==> config.mk <==
export PLATFORM = ihp-sg13g2
export DESIGN_NAME = pst_trial_sequencer
export DESIGN_NICKNAME = d
export VERILOG_FILES = /design/src/rtl/pst_seq_pkg.sv /design/src/rtl/pst_lat_capture.sv /design/src/rtl/pst_trial_sequencer.sv
export SDC_FILE = /design/constraint.sdc
export NUM_CORES = 1
export LEC_CHECK = 0
export ABC_AREA = 1
export ABC_CLOCK_PERIOD_IN_PS = 2800
export BUFFER_PORTS_ARGS = -buffer_cell sg13g2_buf_1
export CORE_MARGIN = 35
export CORE_UTILIZATION = 61
export DETAILED_ROUTE_END_ITERATION = 8
export GPL_ROUTABILITY_DRIVEN = 0
export PLACE_DENSITY = 0.84
export SKIP_LAST_GASP = 1
export SLEW_MARGIN = 10
export SYNTH_ARGS = -nofsm -noshare
export SYNTH_HDL_FRONTEND = slang
export SYNTH_HIERARCHICAL = 1
export SYNTH_SLANG_ARGS = --single-unit
==> constraint.sdc <==
create_clock -name clk -period 2.8 [get_ports clk]
set_clock_uncertainty 0.05 [all_clocks]
set_input_delay 0.14 -clock clk [delete_from_list [all_inputs] [get_ports clk]]
set_output_delay 0.14 -clock clk [all_outputs]
set_load 0.05 [all_outputs]
==> src/rtl/pst_seq_pkg.sv <==
// pst_seq_pkg
//   Shared definitions for the PST trial sequencer: FSM state codes,
//   the "no latency recorded" marker and the default parameter values.
//   No ports (package).
package pst_seq_pkg;

   // FSM state encoding, also driven out on the state debug port
   localparam logic [2:0] ST_IDLE    = 3'd0;
   localparam logic [2:0] ST_TRAIN   = 3'd1;
   localparam logic [2:0] ST_MEASURE = 3'd2;
   localparam logic [2:0] ST_SETTLE  = 3'd3;
   localparam logic [2:0] ST_DONE    = 3'd4;

   // Latency table entry that has not been written in this run
   localparam logic [7:0] NO_LAT = 8'hFF;

   // Default parameter values
   localparam int DEF_CUR_A      = 200;
   localparam int DEF_CUR_B      = 5;
   localparam int DEF_HOLD_CYC   = 10;
   localparam int DEF_TRAIN_SEGS = 4;
   localparam int DEF_N_TRIALS   = 6;
   localparam int DEF_MAX_CYC    = 10;
   localparam int DEF_ERR_TOL    = 5;

endpackage

==> src/rtl/pst_lat_capture.sv <==
// pst_lat_capture
//   First-hit detector for one DUT during one measured trial. While arm is
//   high, the first sample strobe whose error is <= tol latches cyc as the
//   latency; later hits are ignored. Dropping arm clears the detector.
// Ports:
//   clk, rst_n   clock, asynchronous active-low reset
//   arm          high while a trial is being measured
//   sample       one-clk strobe: error is valid for cycle number cyc
//   cyc          cycle number (1-based) that this sample belongs to
//   error, tol   measured error and convergence threshold
//   hit          a hit has been seen, including one on this very sample
//   latency      recorded (or just-detected) latency, NO_LAT if no hit
module pst_lat_capture
   import pst_seq_pkg::*;
(
   input  logic       clk,
   input  logic       rst_n,
   input  logic       arm,
   input  logic       sample,
   input  logic [7:0] cyc,
   input  logic [7:0] error,
   input  logic [7:0] tol,
   output logic       hit,
   output logic [7:0] latency
);

   logic       hit_q;
   logic [7:0] lat_q;
   logic       new_hit;

   assign new_hit = arm && sample && !hit_q && (error <= tol);

   // Combinational bypass so the caller can close a trial on the same clock
   // as a hit on its final sample.
   assign hit     = hit_q || new_hit;
   assign latency = hit_q ? lat_q : (new_hit ? cyc : NO_LAT);

   always_ff @(posedge clk or negedge rst_n) begin
      if (!rst_n) begin
         hit_q <= 1'b0;
         lat_q <= NO_LAT;
      end else if (!arm) begin
         hit_q <= 1'b0;
         lat_q <= NO_LAT;
      end else if (new_hit) begin
         hit_q <= 1'b1;
         lat_q <= cyc;
      end
   end

endmodule

==> src/rtl/pst_trial_sequencer.sv <==
// pst_trial_sequencer
//   Drives a training current pattern into two DUTs, then runs N_TRIALS
//   measured transitions and records how many gamma cycles each DUT needs
//   to converge (error <= ERR_TOL). start and cycle_start are one-clock
//   strobes sampled on the rising clock edge; there is no backpressure.
// Ports:
//   clk, rst_n         clock, asynchronous active-low reset
//   cycle_start        gamma cycle boundary pulse; all counters step on it
//   start              run request, honoured only in IDLE or DONE
//   error_a, error_b   L2 error from DUT A (L3 active) / DUT B (L3 frozen)
//   rd_idx             latency table read index (0-based trial)
//   input_current      current driven to both DUTs
//   state              FSM state code (debug)
//   busy, done         high in TRAIN/MEASURE/SETTLE, high in DONE
//   lat_a, lat_b       latency of trial rd_idx, NO_LAT if out of range
//   a_faster_cnt       trials where DUT A converged strictly faster
module pst_trial_sequencer
   import pst_seq_pkg::*;
#(
   parameter int CUR_A      = DEF_CUR_A,
   parameter int CUR_B      = DEF_CUR_B,
   parameter int HOLD_CYC   = DEF_HOLD_CYC,
   parameter int TRAIN_SEGS = DEF_TRAIN_SEGS,
   parameter int N_TRIALS   = DEF_N_TRIALS,
   parameter int MAX_CYC    = DEF_MAX_CYC,
   parameter int ERR_TOL    = DEF_ERR_TOL
)
(
   input  logic       clk,
   input  logic       rst_n,
   input  logic       cycle_start,
   input  logic       start,
   input  logic [7:0] error_a,
   input  logic [7:0] error_b,
   input  logic [2:0] rd_idx,
   output logic [7:0] input_current,
   output logic [2:0] state,
   output logic       busy,
   output logic       done,
   output logic [7:0] lat_a,
   output logic [7:0] lat_b,
   output logic [3:0] a_faster_cnt
);

   logic [2:0] state_q;
   logic [7:0] cur_q;
   logic [7:0] seg_q;
   logic [7:0] cyc_q;
   logic [7:0] cyc_n;
   logic [2:0] k_q;
   logic [3:0] cnt_q;
   logic [7:0] tab_a [N_TRIALS];
   logic [7:0] tab_b [N_TRIALS];

   logic       measuring;
   logic       sample;
   logic       last_sample;
   logic       start_ok;
   logic       hit_a, hit_b;
   logic [7:0] cap_a, cap_b;
   logic [7:0] fin_a, fin_b;

   assign measuring   = (state_q == ST_MEASURE);
   assign sample      = measuring && cycle_start;
   assign cyc_n       = cyc_q + 8'd1;
   assign last_sample = sample && (cyc_q == 8'(MAX_CYC - 1));
   assign start_ok    = start && ((state_q == ST_IDLE) || (state_q == ST_DONE));

   pst_lat_capture u_cap_a (
      .clk(clk), .rst_n(rst_n), .arm(measuring), .sample(sample), .cyc(cyc_n),
      .error(error_a), .tol(8'(ERR_TOL)), .hit(hit_a), .latency(cap_a)
   );

   pst_lat_capture u_cap_b (
      .clk(clk), .rst_n(rst_n), .arm(measuring), .sample(sample), .cyc(cyc_n),
      .error(error_b), .tol(8'(ERR_TOL)), .hit(hit_b), .latency(cap_b)
   );

   // A DUT that never converged inside the window is charged the full window
   assign fin_a = hit_a ? cap_a : 8'(MAX_CYC);
   assign fin_b = hit_b ? cap_b : 8'(MAX_CYC);

   always_ff @(posedge clk or negedge rst_n) begin
      if (!rst_n) begin
         state_q <= ST_IDLE;
         cur_q   <= 8'd0;
         seg_q   <= 8'd0;
         cyc_q   <= 8'd0;
         k_q     <= 3'd0;
         cnt_q   <= 4'd0;
         for (int i = 0; i < N_TRIALS; i++) begin
            tab_a[i] <= NO_LAT;
            tab_b[i] <= NO_LAT;
         end
      end else if (start_ok) begin
         // start wins over a coincident cycle_start, which is not counted
         state_q <= ST_TRAIN;
         cur_q   <= 8'(CUR_A);
         seg_q   <= 8'd0;
         cyc_q   <= 8'd0;
         k_q     <= 3'd0;
         cnt_q   <= 4'd0;
         for (int i = 0; i < N_TRIALS; i++) begin
            tab_a[i] <= NO_LAT;
            tab_b[i] <= NO_LAT;
         end
      end else if (cycle_start) begin
         case (state_q)
            ST_TRAIN: begin
               if (cyc_q == 8'(HOLD_CYC - 1)) begin
                  cyc_q <= 8'd0;
                  if (seg_q == 8'(TRAIN_SEGS - 1)) begin
                     state_q <= ST_MEASURE;
                     k_q     <= 3'd0;
                     cur_q   <= 8'(CUR_A);
                  end else begin
                     seg_q <= seg_q + 8'd1;
                     // even segments carry A, odd segments carry B
                     cur_q <= seg_q[0] ? 8'(CUR_A) : 8'(CUR_B);
                  end
               end else begin
                  cyc_q <= cyc_n;
               end
            end
            ST_MEASURE: begin
               if (last_sample) begin
                  tab_a[k_q] <= fin_a;
                  tab_b[k_q] <= fin_b;
                  if ((fin_a < fin_b) && (cnt_q < 4'(N_TRIALS)))
                     cnt_q <= cnt_q + 4'd1;
                  state_q <= ST_SETTLE;
                  cyc_q   <= 8'd0;
               end else begin
                  cyc_q <= cyc_n;
               end
            end
            ST_SETTLE: begin
               if (cyc_q == 8'(HOLD_CYC - 1)) begin
                  cyc_q <= 8'd0;
                  if (k_q == 3'(N_TRIALS - 1)) begin
                     state_q <= ST_DONE;
                  end else begin
                     k_q     <= k_q + 3'd1;
                     state_q <= ST_MEASURE;
                     // trial k+1 uses A when k+1 is even
                     cur_q   <= k_q[0] ? 8'(CUR_A) : 8'(CUR_B);
                  end
               end else begin
                  cyc_q <= cyc_n;
               end
            end
            default: ;
         endcase
      end
   end

   always_comb begin
      lat_a = NO_LAT;
      lat_b = NO_LAT;
      if ({1'b0, rd_idx} < 4'(N_TRIALS)) begin
         lat_a = tab_a[rd_idx];
         lat_b = tab_b[rd_idx];
      end
   end

   assign input_current = cur_q;
   assign state         = state_q;
   assign busy          = (state_q == ST_TRAIN) || (state_q == ST_MEASURE) ||
                          (state_q == ST_SETTLE);
   assign done          = (state_q == ST_DONE);
   assign a_faster_cnt  = cnt_q;

endmodule

* Word-level counts from Yosys, hierarchy flattened
Index checks and enable logic that the tools add are counted.
** Storage, ports and cells
- Register bits :: 148
- Bits in latches :: 0
- RAM bits :: 0
- ROM bits :: 0
- Bits of input ports :: 23
- Output and inout bits :: 33
- Memories kept :: 0
** Cells by class
- Add/sub/neg operators :: 4
- Multipliers :: 0
- Divide/modulo/power cells :: 0
- $lt $le $gt $ge :: 8
- Equal/unequal tests :: 15
- Shifts and indexed selects :: 0
- Muxes and demuxes :: 73
- Bitwise gates (word level) :: 2
- Reduce and logical (&&, ||, !) cells :: 35
** Operators with widths (count)
- 2-to-1 mux 48 bit :: 8
- 2-to-1 mux 8 bit :: 34
- bitwise mux 48 bit :: 2
- binary-select mux 8 bit (select 3 bit) :: 2
- 2-to-1 mux 3 bit :: 13
- one-hot mux 8 bit (2 select lines) :: 2
- demux 8 bit (select 3 bit) :: 1
- 2-to-1 mux 4 bit :: 5
- adder 8 x 1 -> 8 bit (second input constant) :: 2
- less-or-equal comparator 8 x 3 -> 1 bit (second input constant) :: 2
- != test 3 bit (second input constant) :: 4
- AND reduction 6 bit :: 2
- nonzero test 2 bit :: 6
- logical AND 1 bit :: 10
- one-hot mux 3 bit (3 select lines) :: 1
- == test 8 x 2 -> 1 bit (second input constant) :: 1
- == test 8 x 4 -> 1 bit (second input constant) :: 1
- greater-or-equal comparator 4 bit (second input constant) :: 2
- less-than comparator 8 bit :: 1
- NOT 3 -> 4 bit :: 2
- AND reduction 4 bit :: 2
- == test 3 x 2 -> 1 bit (second input constant) :: 2
- == test 3 bit (second input constant) :: 2
- one-hot mux 3 bit (2 select lines) :: 1
- 19 further kinds :: 29

* Logic depth before layout (Yosys ltp)
Gate-level depths: netlist of run 1.
- Depth after elaboration :: 15
- Mapped depth :: 25
- Mapped depth without buffers :: 25

* Hierarchy
The synthesis of run 1 kept the hierarchy.
** Modules (own cells, without submodules)
- pst_trial_sequencer :: instances 1, cells each 736, area each 11642.8 um^2, sequential area each 6074.6 um^2
- pst_lat_capture :: instances 2, cells each 109, area each 1335.4 um^2, sequential area each 440.9 um^2

* Least setup slack after synthesis of run 1
Ideal clock, no wire load.
- Kind :: register to register
- From :: register state_q[1], in the netlist state[1]
- To :: register cnt_q[1], in the netlist a_faster_cnt[1]
- Arrival :: 1.969 ns
- Required time :: 2.630 ns
- Path slack :: 0.662 ns
- Stages on the path, launching flop included :: 20
- Buffers on the path :: 3
- Period minus slack after synthesis :: 2.138 ns
- Cells stage by stage :: dfrbpq_1 nand3_1 inv_1 buf_2 and3_1 buf_2 nand2_2 nand2_2 buf_4 nor2b_1 nor2_1 a21oi_1 nand2_1 nand2_1 nand2_1 nand2_1 nand2_1 nand2_1 nand3_1 nand2_1
** Between the ends
- Elaborated cells between the ends (all ways) :: 28
- Those cells by class :: order compare: 1; eq/ne: 2; mux: 7; reduce/logical: 18
** RTL lines
- start, declared :: line pst_trial_sequencer.sv:45 : logic [2:0] state_q;
- start signal, assigned :: line pst_trial_sequencer.sv:85 : state_q <= ST_IDLE;
- start signal, assigned :: line pst_trial_sequencer.sv:97 : state_q <= ST_TRAIN;
- start signal, assigned :: line pst_trial_sequencer.sv:113 : state_q <= ST_MEASURE;
- == test 3 x 2 -> 1 bit * :: line pst_trial_sequencer.sv:63 : assign measuring = (state_q == ST_MEASURE);
- named net measuring :: line pst_trial_sequencer.sv:55 : logic measuring;
- logical AND 1 bit :: line pst_trial_sequencer.sv:64 : assign sample = measuring && cycle_start;
- logical AND 1 bit * (3 in a row) :: line pst_lat_capture.sv:31 : assign new_hit = arm && sample && !hit_q && (error <= tol);
- logical OR 1 bit * :: line pst_lat_capture.sv:35 : assign hit = hit_q || new_hit;
- named net hit_b :: line pst_trial_sequencer.sv:59 : logic hit_a, hit_b;
- 2-to-1 mux 8 bit * :: line pst_trial_sequencer.sv:81 : assign fin_b = hit_b ? cap_b : 8'(MAX_CYC);
- less-than comparator 8 bit * :: line pst_trial_sequencer.sv:129 : if ((fin_a < fin_b) && (cnt_q < 4'(N_TRIALS)))
- logical AND 1 bit * :: line pst_trial_sequencer.sv:129
- nonzero test 2 bit (no line) *
- AND reduction 4 bit (no line) *
- end signal, assigned :: line pst_trial_sequencer.sv:130 : cnt_q <= cnt_q + 4'd1;
- end, declared :: line pst_trial_sequencer.sv:51 : logic [3:0] cnt_q;
Mark *: on every way through the listed nets, which the timed path passes. The rest lies on a longest branch.
A chain may end at the register's enable or synchronous reset.

* Worst setup path in the final report of run 1
- From :: register state_q[1], in the netlist state[1]
- To :: register cnt_q[0], in the netlist a_faster_cnt[0]
The elaborated chain is that of the path after synthesis.

==> impl_results.md, run 1 <==
- Max_cap viols: 0
- Post-CTS setup repair buffer count: 0
- CTS tree: done
- Worst path most repeated cell: nand2_1
- ANT cells: 0
- Crit path max fanout: 8
- Row Count: 39
- Crit path kind: flip-flop to flip-flop
- Clk sink count: 142
- Vias in the first global route: 6962
- Initial Util: 63.41%
- Pin count of the biggest net entering global routing: 17
- WL/cell: 24.72 µm
- Fin area: 0.01654 mm²
- Biggest cell delay along the critical path: 240 ps
- Stages on worst setup path: 17
- Placed insts: 1076
- Distinct cell type count after synthesis: 36
- Hold_ws: 50.38 ps
- Fin crit share: 74.16%
- Final setup TNS: 0 ps
- Initial antenna violation count: 0
- Failing checks: max-fanout violations
- Warnings from Yosys: 5
- Total grt overflow: 0
- CP delay by family, top: simple AND/OR/NAND/NOR gates
- Cells along the critical path: nand3_1, inv_1, and3_1, nand2_2, nand2_2, buf_1, nor2b_1, nor2_1, a21oi_1, nand2_1, nand2_1, nand2_1, nand2_1, nand2_1, nand2b_1, nand2_1, nor2_1
- Pwr per Cell Area: 351.2 mW/mm²
- CP max-delay cell: dfrbpq_1
- Crit path capture type: flip-flop
- Final WS setup: 723.6 ps
- Commonest non-fill, non-tap cells in the layout: 207 x nand2_1, 142 x dfrbpq_1, 140 x buf_1
- Via count: 6964
- Global-route usage over all layers: 7.539%
- Ys flop type: dfrbpq_1
- Die width: 223.2 µm
- Most common cell after layout, fill and taps aside: nand2_1
- Max frequency: 481.6 MHz
- Startpoint Class: flip-flop
- Post-route antenna net violation count: 0
- Core Region: 0.02257 mm²
- Crit path buf inv count: 2
- CP arrival: 2260 ps
- Worst vdd ir: 0.009322 V
- Clock Latency Late Sink: 360 ps
- Worst slew pin tran: 308.3 ps
- First DRT Iteration DRCs: 422
- Die span in y: 223.2 µm
- Hold-fix buffers, CTS: 1
- Leakage: 0.4834 µW
- Syn_area_per_cell: 15.00 µm²
- Die area: 0.04981 mm²
- Area Overhead vs Synth: 15.54%
- Nets: 1151
- Placed wire-length estimate: 20770 µm
- IO Port Bufs: 52
- H-tree Lvls: 5
- Post-CTS Resized: 0
- Clock buffer depth: 3
- Required time worst endpoint: 2990 ps
- Layout Cells excl Fill: 1140
- Max Slew Vio Count: 0
- CTS root buf: buf_8
- Post-Place Worst Slack: 759.4 ps
- Tmin final: 2076 ps
- Clk pin slew, worst setup/hold paths: 30 ps
- Final setup viols: 0
- Seq/Total Area, Yosys: 48.60%
- Post-Syn Area: 0.01431 mm²
- Number of remaining DRC errors: 0
- Outcome: complete, but fails checks
- Pins over their fanout limit: 1
- Fillers: 1008
- Post-DP Area: 0.01494 mm²
- Routed WL: 28180 µm
- Max transition margin: 87.70%
- TritonRoute pass-1 iters: 5
- DR vias/cell: 6.109
- Clock buffer count from CTS: 49
- R2R cell count: 17
- Worst hold-check path type: input pin to async pin
- First-pass GRT wire length: 44370 µm
- Final hold viol count: 0
- Well Taps: 0
- Share of layout cells above drive strength 1: 11.84%
- RSZ-0062 raised after global routing: false
- IO Pins: 56
- Synth Instances: 954
- #FFs+latches synth: 142
## where the power goes
group	internal (µW)	switching, µW	total [µW]
combinational	165	317	482
sequential	2840	40.0	2880
clock	1710	739	2450
total	4710	1100	5810
## cell families after synthesis
group,Yosys count,share of synthesized area [%]
simple gates,457,27.00
mux,8,1.014
buf+inv,114,7.149
flops,142,48.60
xor+xnor,13,1.318
compound gates,218,14.82
other cells,2,0.1014
## synth_stat cells, types with 6 or more instances
master	n	area, µm²
buf_1	26	188.7
nand3b_1	17	215.9
inv_1	46	250.4
nand2b_1	43	390.1
buf_2	11	99.79
a21oi_2	8	116.1
xnor2_1	7	101.6
nand3_1	36	326.6
nor2b_1	14	127.0
nand2_1	207	1502
dfrbpq_1	142	6956
nor2_1	57	413.7
a221oi_1	16	232.2
o21ai_1	129	1170
a21oi_1	59	535.2
xor2_1	6	87.09
nor3_1	13	117.9
nand2_2	46	500.8
nor2_2	9	97.98
mux2_1	8	145.2
inv_2	12	87.09
buf_8	12	283.0
## area by class of cell
| type | count | area, µm² | share of cell area, % |
|---|---|---|---|
| repair buffers | 143 | 1051 | 6.352 |
| tie cells | 33 | 239.5 | 1.448 |
| flip-flops and latches | 142 | 6956 | 42.06 |
| inverters | 63 | 391.9 | 2.370 |
| clock inverters | 14 | 76.20 | 0.4608 |
| clock buffers | 49 | 1504 | 9.095 |
| multi-input cells | 696 | 6320 | 38.21 |
## stage by stage
stage | power, µW | utilization (%)
after floorplan | 3236 | -
after global placement | 3367 | 66.19
after detailed placement | 3379 | 66.19
after CTS | 5814 | 73.27
after global routing | 5972 | 73.27
final | 5809 | 73.27
## worst paths after layout
path                                                endpoint            startpoint  slack [ps]
worst max-delay path             a_faster_cnt[0]$_DFFE_PN0P_  state[1]$_DFFE_PN0P_         720
worst min-delay path            input_current[6]$_DFFE_PN0P_                 rst_n          50
worst max register to register   a_faster_cnt[0]$_DFFE_PN0P_  state[1]$_DFFE_PN0P_         720
worst min register to register          tab_b[6]$_DFFE_PN1P_  tab_b[6]$_DFFE_PN1P_         230
max in group asynchronous              tab_b[41]$_DFFE_PN1P_                 rst_n        1790
min in group clk                        cyc_q[1]$_DFFE_PN0P_           cycle_start         120
## per-layer routing
| layer | wire [µm] | global-route usage (%) | vias to the layer above |
|---|---|---|---|
| Metal5 | 41 | 0 | - |
| Metal4 | 1133 | 0.1761 | 4 |
| Metal3 | 12070 | 11.76 | 228 |
| Metal2 | 14930 | 18.98 | 3141 |
| Metal1 | - | - | 3591 |
## flip-flops by register name, summed over array words and instances, names as in the netlist, 2 cells and up
| register | count |
|---|---|
| k_q | 3 |
| a_faster_cnt | 4 |
| u_cap_a/lat_q | 8 |
| tab_a | 48 |
| input_current | 2 |
| u_cap_b/lat_q | 8 |
| state | 3 |
| tab_b | 48 |
| cyc_q | 8 |
| seg_q | 8 |
No activity file was read; power rests on OpenSTA's default activity.
==> run 2: changes to the inputs <==
--- a/config.mk
+++ b/config.mk
@@ -6,7 +6,7 @@
 export NUM_CORES = 1
 export LEC_CHECK = 0
 export ABC_AREA = 1
-export ABC_CLOCK_PERIOD_IN_PS = 2800
+export ABC_CLOCK_PERIOD_IN_PS = 1950
 export BUFFER_PORTS_ARGS = -buffer_cell sg13g2_buf_1
 export CORE_MARGIN = 35
 export CORE_UTILIZATION = 61
==> constraint.sdc (replaced) <==
create_clock -name clk -period 1.95 [get_ports clk]
set_clock_uncertainty 0.05 [all_clocks]
set_input_delay 0.0975 -clock clk [delete_from_list [all_inputs] [get_ports clk]]
set_output_delay 0.0975 -clock clk [all_outputs]
set_load 0.05 [all_outputs]
==> run 2 against run 1 <==
- combinational power rose by 47%
- routed wire length rose by 2.0%
- the flow still finishes with violations (max-fanout violations)
- core utilization rose by 0.97 points
- flip-flop and latch count did not move
- largest cell class unchanged
- register-to-register slack got worse by 560 ps
- non-clock buffer count rose by 18
==> impl_results.md, run 2 (synthesis gave the netlist of run 1 again) <==
- Max Slew Vio Count: 0
- CP arrival: 1990 ps
- Hold_ws: 54.15 ps
- Clock buffer count from CTS: 49
- Busiest grt layer: Metal2
- Via count: 7059
- Max_cap viols: 0
- Share of layout cells above drive strength 1: 13.47%
- TritonRoute pass-1 iters: 4
- Int Pwr: 6770 µW
- Vias in the first global route: 7029
- H-tree Lvls: 5
- Die area: 0.04981 mm²
- Clock buffer depth: 3
- Well Taps: 0
- Fin area: 0.01676 mm²
- Clk sink count: 142
- Core Region: 0.02257 mm²
- IO Pins: 56
- WL/cell: 24.83 µm
- Metal3 Resource Use GR: 12.19%
- Initial Util: 63.41%
- Row Count: 39
- Hold-fix buffers, CTS: 0
- Die span in y: 223.2 µm
- Number of remaining DRC errors: 0
- Pin count of the biggest net entering global routing: 17
- CTS tree: done
- Max transition margin: 88.32%
- Fin crit share: 91.86%
- Clk pwr share: 41.9%
- CP max-delay cell: dfrbpq_2
- Post-Place Worst Slack: 85.91 ps
- Crit path capture type: flip-flop
- Pins over their fanout limit: 1
- GR Util Metal2: 19.18%
- Post-route antenna net violation count: 0
- Psw: 1570 µW
- Outcome: complete, but fails checks
- Pwr per Cell Area: 497.7 mW/mm²
- Final WS setup: 158.8 ps
- CTS root buf: buf_8
- Final setup viols: 0
- Global-route usage over all layers: 7.678%
- Routed WL: 28750 µm
- Cells along the critical path: inv_2, nand3_1, nor2b_2, and3_1, nand2_2, nand2_2, buf_4, nand2_1, nand2_1, nor2_1, nor2_1, nand2_1, nand2_1, nand2_1, nand2_1, nand2_1, nand2_2, nand4_1, nand2_1
- Worst slew pin tran: 292.8 ps
- Final hold viol count: 0
- DR vias/cell: 6.096
- Required time worst endpoint: 2140 ps
- First DRT Iteration DRCs: 430
- Initial antenna violation count: 0
- Post-DP Area: 0.01507 mm²
- Nets: 1169
- Biggest cell delay along the critical path: 190 ps
- First-pass GRT wire length: 45260 µm
- Area Overhead vs Synth: 17.07%
- Final setup TNS: 0 ps
- Clk pin slew, worst setup/hold paths: 20 ps
- Leakage: 0.4672 µW
- IO Port Bufs: 52
- Worst path most repeated cell: nand2_1
- Crit path max fanout: 8
- Crit path kind: flip-flop to flip-flop
- Metal4 Use GR: 0.07044%
- Crit path buf inv count: 2
- Failing checks: max-fanout violations
- Switching part of the total: 18.82%
- Flop pwr share: 49.6%
- Worst vdd ir: 0.01173 V
- Worst hold-check path type: input pin to flip-flop
- Most common cell after layout, fill and taps aside: nand2_1
- Placed wire-length estimate: 20980 µm
- CP delay by family, top: simple AND/OR/NAND/NOR gates
- Clock Latency Late Sink: 360 ps
- Startpoint Class: flip-flop
- Total grt overflow: 0
- Max frequency: 558.3 MHz
- Die width: 223.2 µm
- Combinational cell fraction of total power: 8.5%
- Commonest non-fill, non-tap cells in the layout: 203 x nand2_1, 152 x buf_1, 139 x dfrbpq_1
- Tmin final: 1791 ps
- Largest regs: tab_a (48), tab_b (48)
- ANT cells: 0
- Pwr Total: 8341 µW
## run 2: cell types whose count changed in the layout (fill, tap and decap cells not counted), sizes merged
cell / previous run / this run
dlygate4sd3: 1 / 0
buf: 191 / 210
## run 2: final timing paths
kind	cells after the start	slack [ps]	from	end
max in group asynchronous	4	1150	rst_n	tab_a[4]$_DFFE_PN1P_
min in group asynchronous	2	180	rst_n	tab_b[2]$_DFFE_PN1P_
worst min register to register	2	240	tab_b[14]$_DFFE_PN1P_	tab_b[14]$_DFFE_PN1P_
worst min-delay path	5	50	cycle_start	cyc_q[1]$_DFFE_PN0P_
worst max register to register	19	160	state[0]$_DFFE_PN0P_	a_faster_cnt[1]$_DFFE_PN0P_
worst max-delay path	19	160	state[0]$_DFFE_PN0P_	a_faster_cnt[1]$_DFFE_PN0P_
## run 2: metrics by stage
stage | utilization, % | instances
floorplan | - | 985
global placement | 66.76 | 1090
detailed placement | 66.76 | 1090
CTS | 73.76 | 1153
global route | 74.24 | 1158
finish | 74.24 | 1158
## run 2: layout make-up
class                   count  area [µm²]
repair buffers            161        1210
inverters                  63       393.7
clock buffers              49        1504
tie cells                  33       239.5
clock inverters            14       76.20
flip-flops and latches    142        6962
fillers                  1024        5815
multi-input cells         696        6372
## run 2: tightest hold or removal path: stages
cell and delay, ps:
buf_1 90, nand2_1 80, nor2_1 70, nand2_1 40, o21ai_1 40
## run 2: metal layers
| metal | routed length [µm] | vias up |
|---|---|---|
| Metal1 | - | 3637 |
| Metal2 | 15340 | 3217 |
| Metal3 | 12450 | 205 |
| Metal4 | 953 | 0 |
| Metal5 | 0 | - |
## run 2: timing repair
| action | CTS | global route |
|---|---|---|
| resized for setup | 0 | 14 |
| setup buffers | 0 | 5 |
| endpoints found under the setup margin | 0 | 4 |
| hold endpoints to repair | 0 | 0 |
## run 2: power by group through the flow
stage / Sequential, µW / Clock [µW] / Combinational, µW
floorplan: 4180 / 0 / 469
global placement: 4160 / 0 / 681
detailed placement: 4160 / 0 / 694
CTS: 4130 / 3510 / 703
global route: 4140 / 3650 / 774
finish: 4130 / 3500 / 710
==> run 3: changes to the inputs <==
--- a/config.mk
+++ b/config.mk
@@ -13,6 +13,7 @@
 export DETAILED_ROUTE_END_ITERATION = 8
 export GPL_ROUTABILITY_DRIVEN = 0
 export PLACE_DENSITY = 0.84
+export REMOVE_ABC_BUFFERS = 1
 export SKIP_LAST_GASP = 1
 export SLEW_MARGIN = 10
 export SYNTH_ARGS = -nofsm -noshare
==> run 3 against run 2 <==
- the flow still finishes with violations (max-fanout violations)
- worst setup slack lost 98 ps
- power grew 0.65%
- register-to-register slack lost 98 ps
- fmax shrank 5.2%
- routed wire length grew 4.9%
- core utilization grew 0.31 points
- first-iteration DRC count grew 7.2%
- non-clock buffer count grew 11
- flip-flop and latch count is the same
- critical path type unchanged
- critical endpoint is now u_cap_b/lat_q[7]$_DFFE_PN1P_
- highest routed layer unchanged
==> impl_results.md, run 3 (synthesis gave the netlist of run 1 again) <==
- Outcome: complete, but fails checks
- Failing checks: max-fanout violations
- Area Overhead vs Synth: 17.57%
- Worst hold-check path type: input pin to flip-flop
- Clk sink count: 142
- Leakage: 0.4693 µW
- CTS root buf: buf_8
- DR vias/cell: 6.186
- Max frequency: 529.4 MHz
- Initial antenna violation count: 0
- Hold_ws: 47.61 ps
- Crit path max fanout: 4
- Clock Latency Late Sink: 370 ps
- Via count: 7232
- WL/cell: 25.79 µm
- Layout Cells excl Fill: 1169
- CTS tree: done
- Final WS setup: 60.91 ps
- Global-route usage over all layers: 7.904%
- Clock buffer count from CTS: 49
- Largest regs: tab_a (48), tab_b (48)
- IO Port Bufs: 52
- Combinational cell fraction of total power: 9.0%
- Max Slew Vio Count: 0
- Fin area: 0.01683 mm²
- Startpoint Class: flip-flop
- First-pass GRT wire length: 46100 µm
- Post-Place Worst Slack: 25.72 ps
- Worst vdd ir: 0.007545 V
- Final hold viol count: 0
- Post-DP Area: 0.01503 mm²
- Pwr per Cell Area: 498.8 mW/mm²
- Post-route antenna net violation count: 0
- First DRT Iteration DRCs: 461
- Number of remaining DRC errors: 0
- Switching part of the total: 19.12%
- Pin count of the biggest net entering global routing: 17
- Worst slew pin tran: 314.9 ps
- Pins over their fanout limit: 1
- Clk pin slew, worst setup/hold paths: 20 ps
- Die area: 0.04981 mm²
- Share of layout cells above drive strength 1: 13.09%
- Placed wire-length estimate: 21630 µm
- Vias in the first global route: 6880
- Fin crit share: 96.88%
- Int Pwr: 6789 µW
- H-tree Lvls: 5
- Crit path kind: flip-flop to flip-flop
- Clock buffer depth: 3
- Clk pwr share: 41.8%
- IO Pins: 56
- Tmin final: 1889 ps
- Row Count: 39
- Max_cap viols: 0
- Total grt overflow: 0
- Flop pwr share: 49.2%
- Core Region: 0.02257 mm²
- Max transition margin: 87.44%
- TritonRoute pass-1 iters: 5
- CP arrival: 2080 ps
- Routed WL: 30150 µm
- Die width: 223.2 µm
- Well Taps: 0
- Placed insts: 1088
- Final Util: 74.55%
- Most common cell after layout, fill and taps aside: nand2_1
- Required time worst endpoint: 2140 ps
- Initial Util: 63.41%
- ANT cells: 0
- Psw: 1605 µW
- Nets: 1180
- Commonest non-fill, non-tap cells in the layout: 202 x nand2_1, 164 x buf_1, 140 x dfrbpq_1
- RSZ-0062 raised after global routing: true
- Crit path capture type: flip-flop
- Final setup viols: 0
- Die span in y: 223.2 µm
## run 3: changes by cell type in the layout (fill, tap and decap cells not counted), sizes merged
cell  delta
buf     +11
## run 3: power groups by stage
stage	clock network, µW	registers (µW)	logic (µW)
6_report	3510	4130	752
3_3_place_gp	0	4150	701
3_5_place_dp	0	4160	713
5_1_grt	3660	4140	821
4_1_cts	3510	4130	720
2_1_floorplan	0	4220	399
## run 3: metal layers
metal	vias up	wire, µm	GRT usage (%)
Metal1	3644	-	-
Metal2	3328	15610	19.92
Metal3	260	13030	12.36
Metal4	0	1513	0.1321
Metal5	-	0	0
## run 3: final cells by class
| type | instances | area (µm²) |
|---|---|---|
| Sequential cell | 142 | 6960 |
| Multi-Input combinational cell | 696 | 6367 |
| Fill cell | 1004 | 5744 |
| Clock buffer | 49 | 1504 |
| Timing Repair Buffer | 172 | 1288 |
| Inverter | 63 | 393.7 |
| Tie cell | 33 | 239.5 |
| Clock inverter | 14 | 76.20 |
## run 3: worst max-delay path, cell delays in order, from the launching register on
cell and delay [ps]:
dfrbpq_1 210, nand2_2 80, nor3_2 140, nand2_2 100, nor2_2 80, nand2_1 70
xnor2_1 160, buf_1 100, buf_1 70, buf_1 70, buf_1 70, buf_1 70
buf_1 70, buf_1 70, buf_1 60, buf_1 60, buf_1 60, nand3b_1 130
nand2_1 60
## run 3: metrics by stage
step                      power [µW]  setup TNS (ps)
final                           8395               0
after global routing            8623          -184.4
after CTS                       8359               0
after detailed placement        4872               0
after global placement          4855               0
after floorplan                 4618           -1185
## run 3: final timing paths
| kind | slack (ps) | start | end | depth (start not counted) |
|---|---|---|---|---|
| min reg2reg | 240 | tab_a[36]$_DFFE_PN1P_ | tab_a[36]$_DFFE_PN1P_ | 2 |
| max | 60 | cyc_q[1]$_DFFE_PN0P_ | u_cap_b/lat_q[7]$_DFFE_PN1P_ | 18 |
| min | 50 | cycle_start | cyc_q[1]$_DFFE_PN0P_ | 5 |
| min in group asynchronous | 170 | rst_n | seg_q[2]$_DFFE_PN0P_ | 2 |
| max in group asynchronous | 1170 | rst_n | tab_a[21]$_DFFE_PN1P_ | 4 |
| max reg2reg | 60 | cyc_q[1]$_DFFE_PN0P_ | u_cap_b/lat_q[7]$_DFFE_PN1P_ | 18 |
## run 3: repair_timing
action	4_1_cts	5_1_grt
setup buffers	0	18
resized for setup	1	15
pin swaps	0	5
endpoints found under the setup margin	1	13
hold buffers	0	0
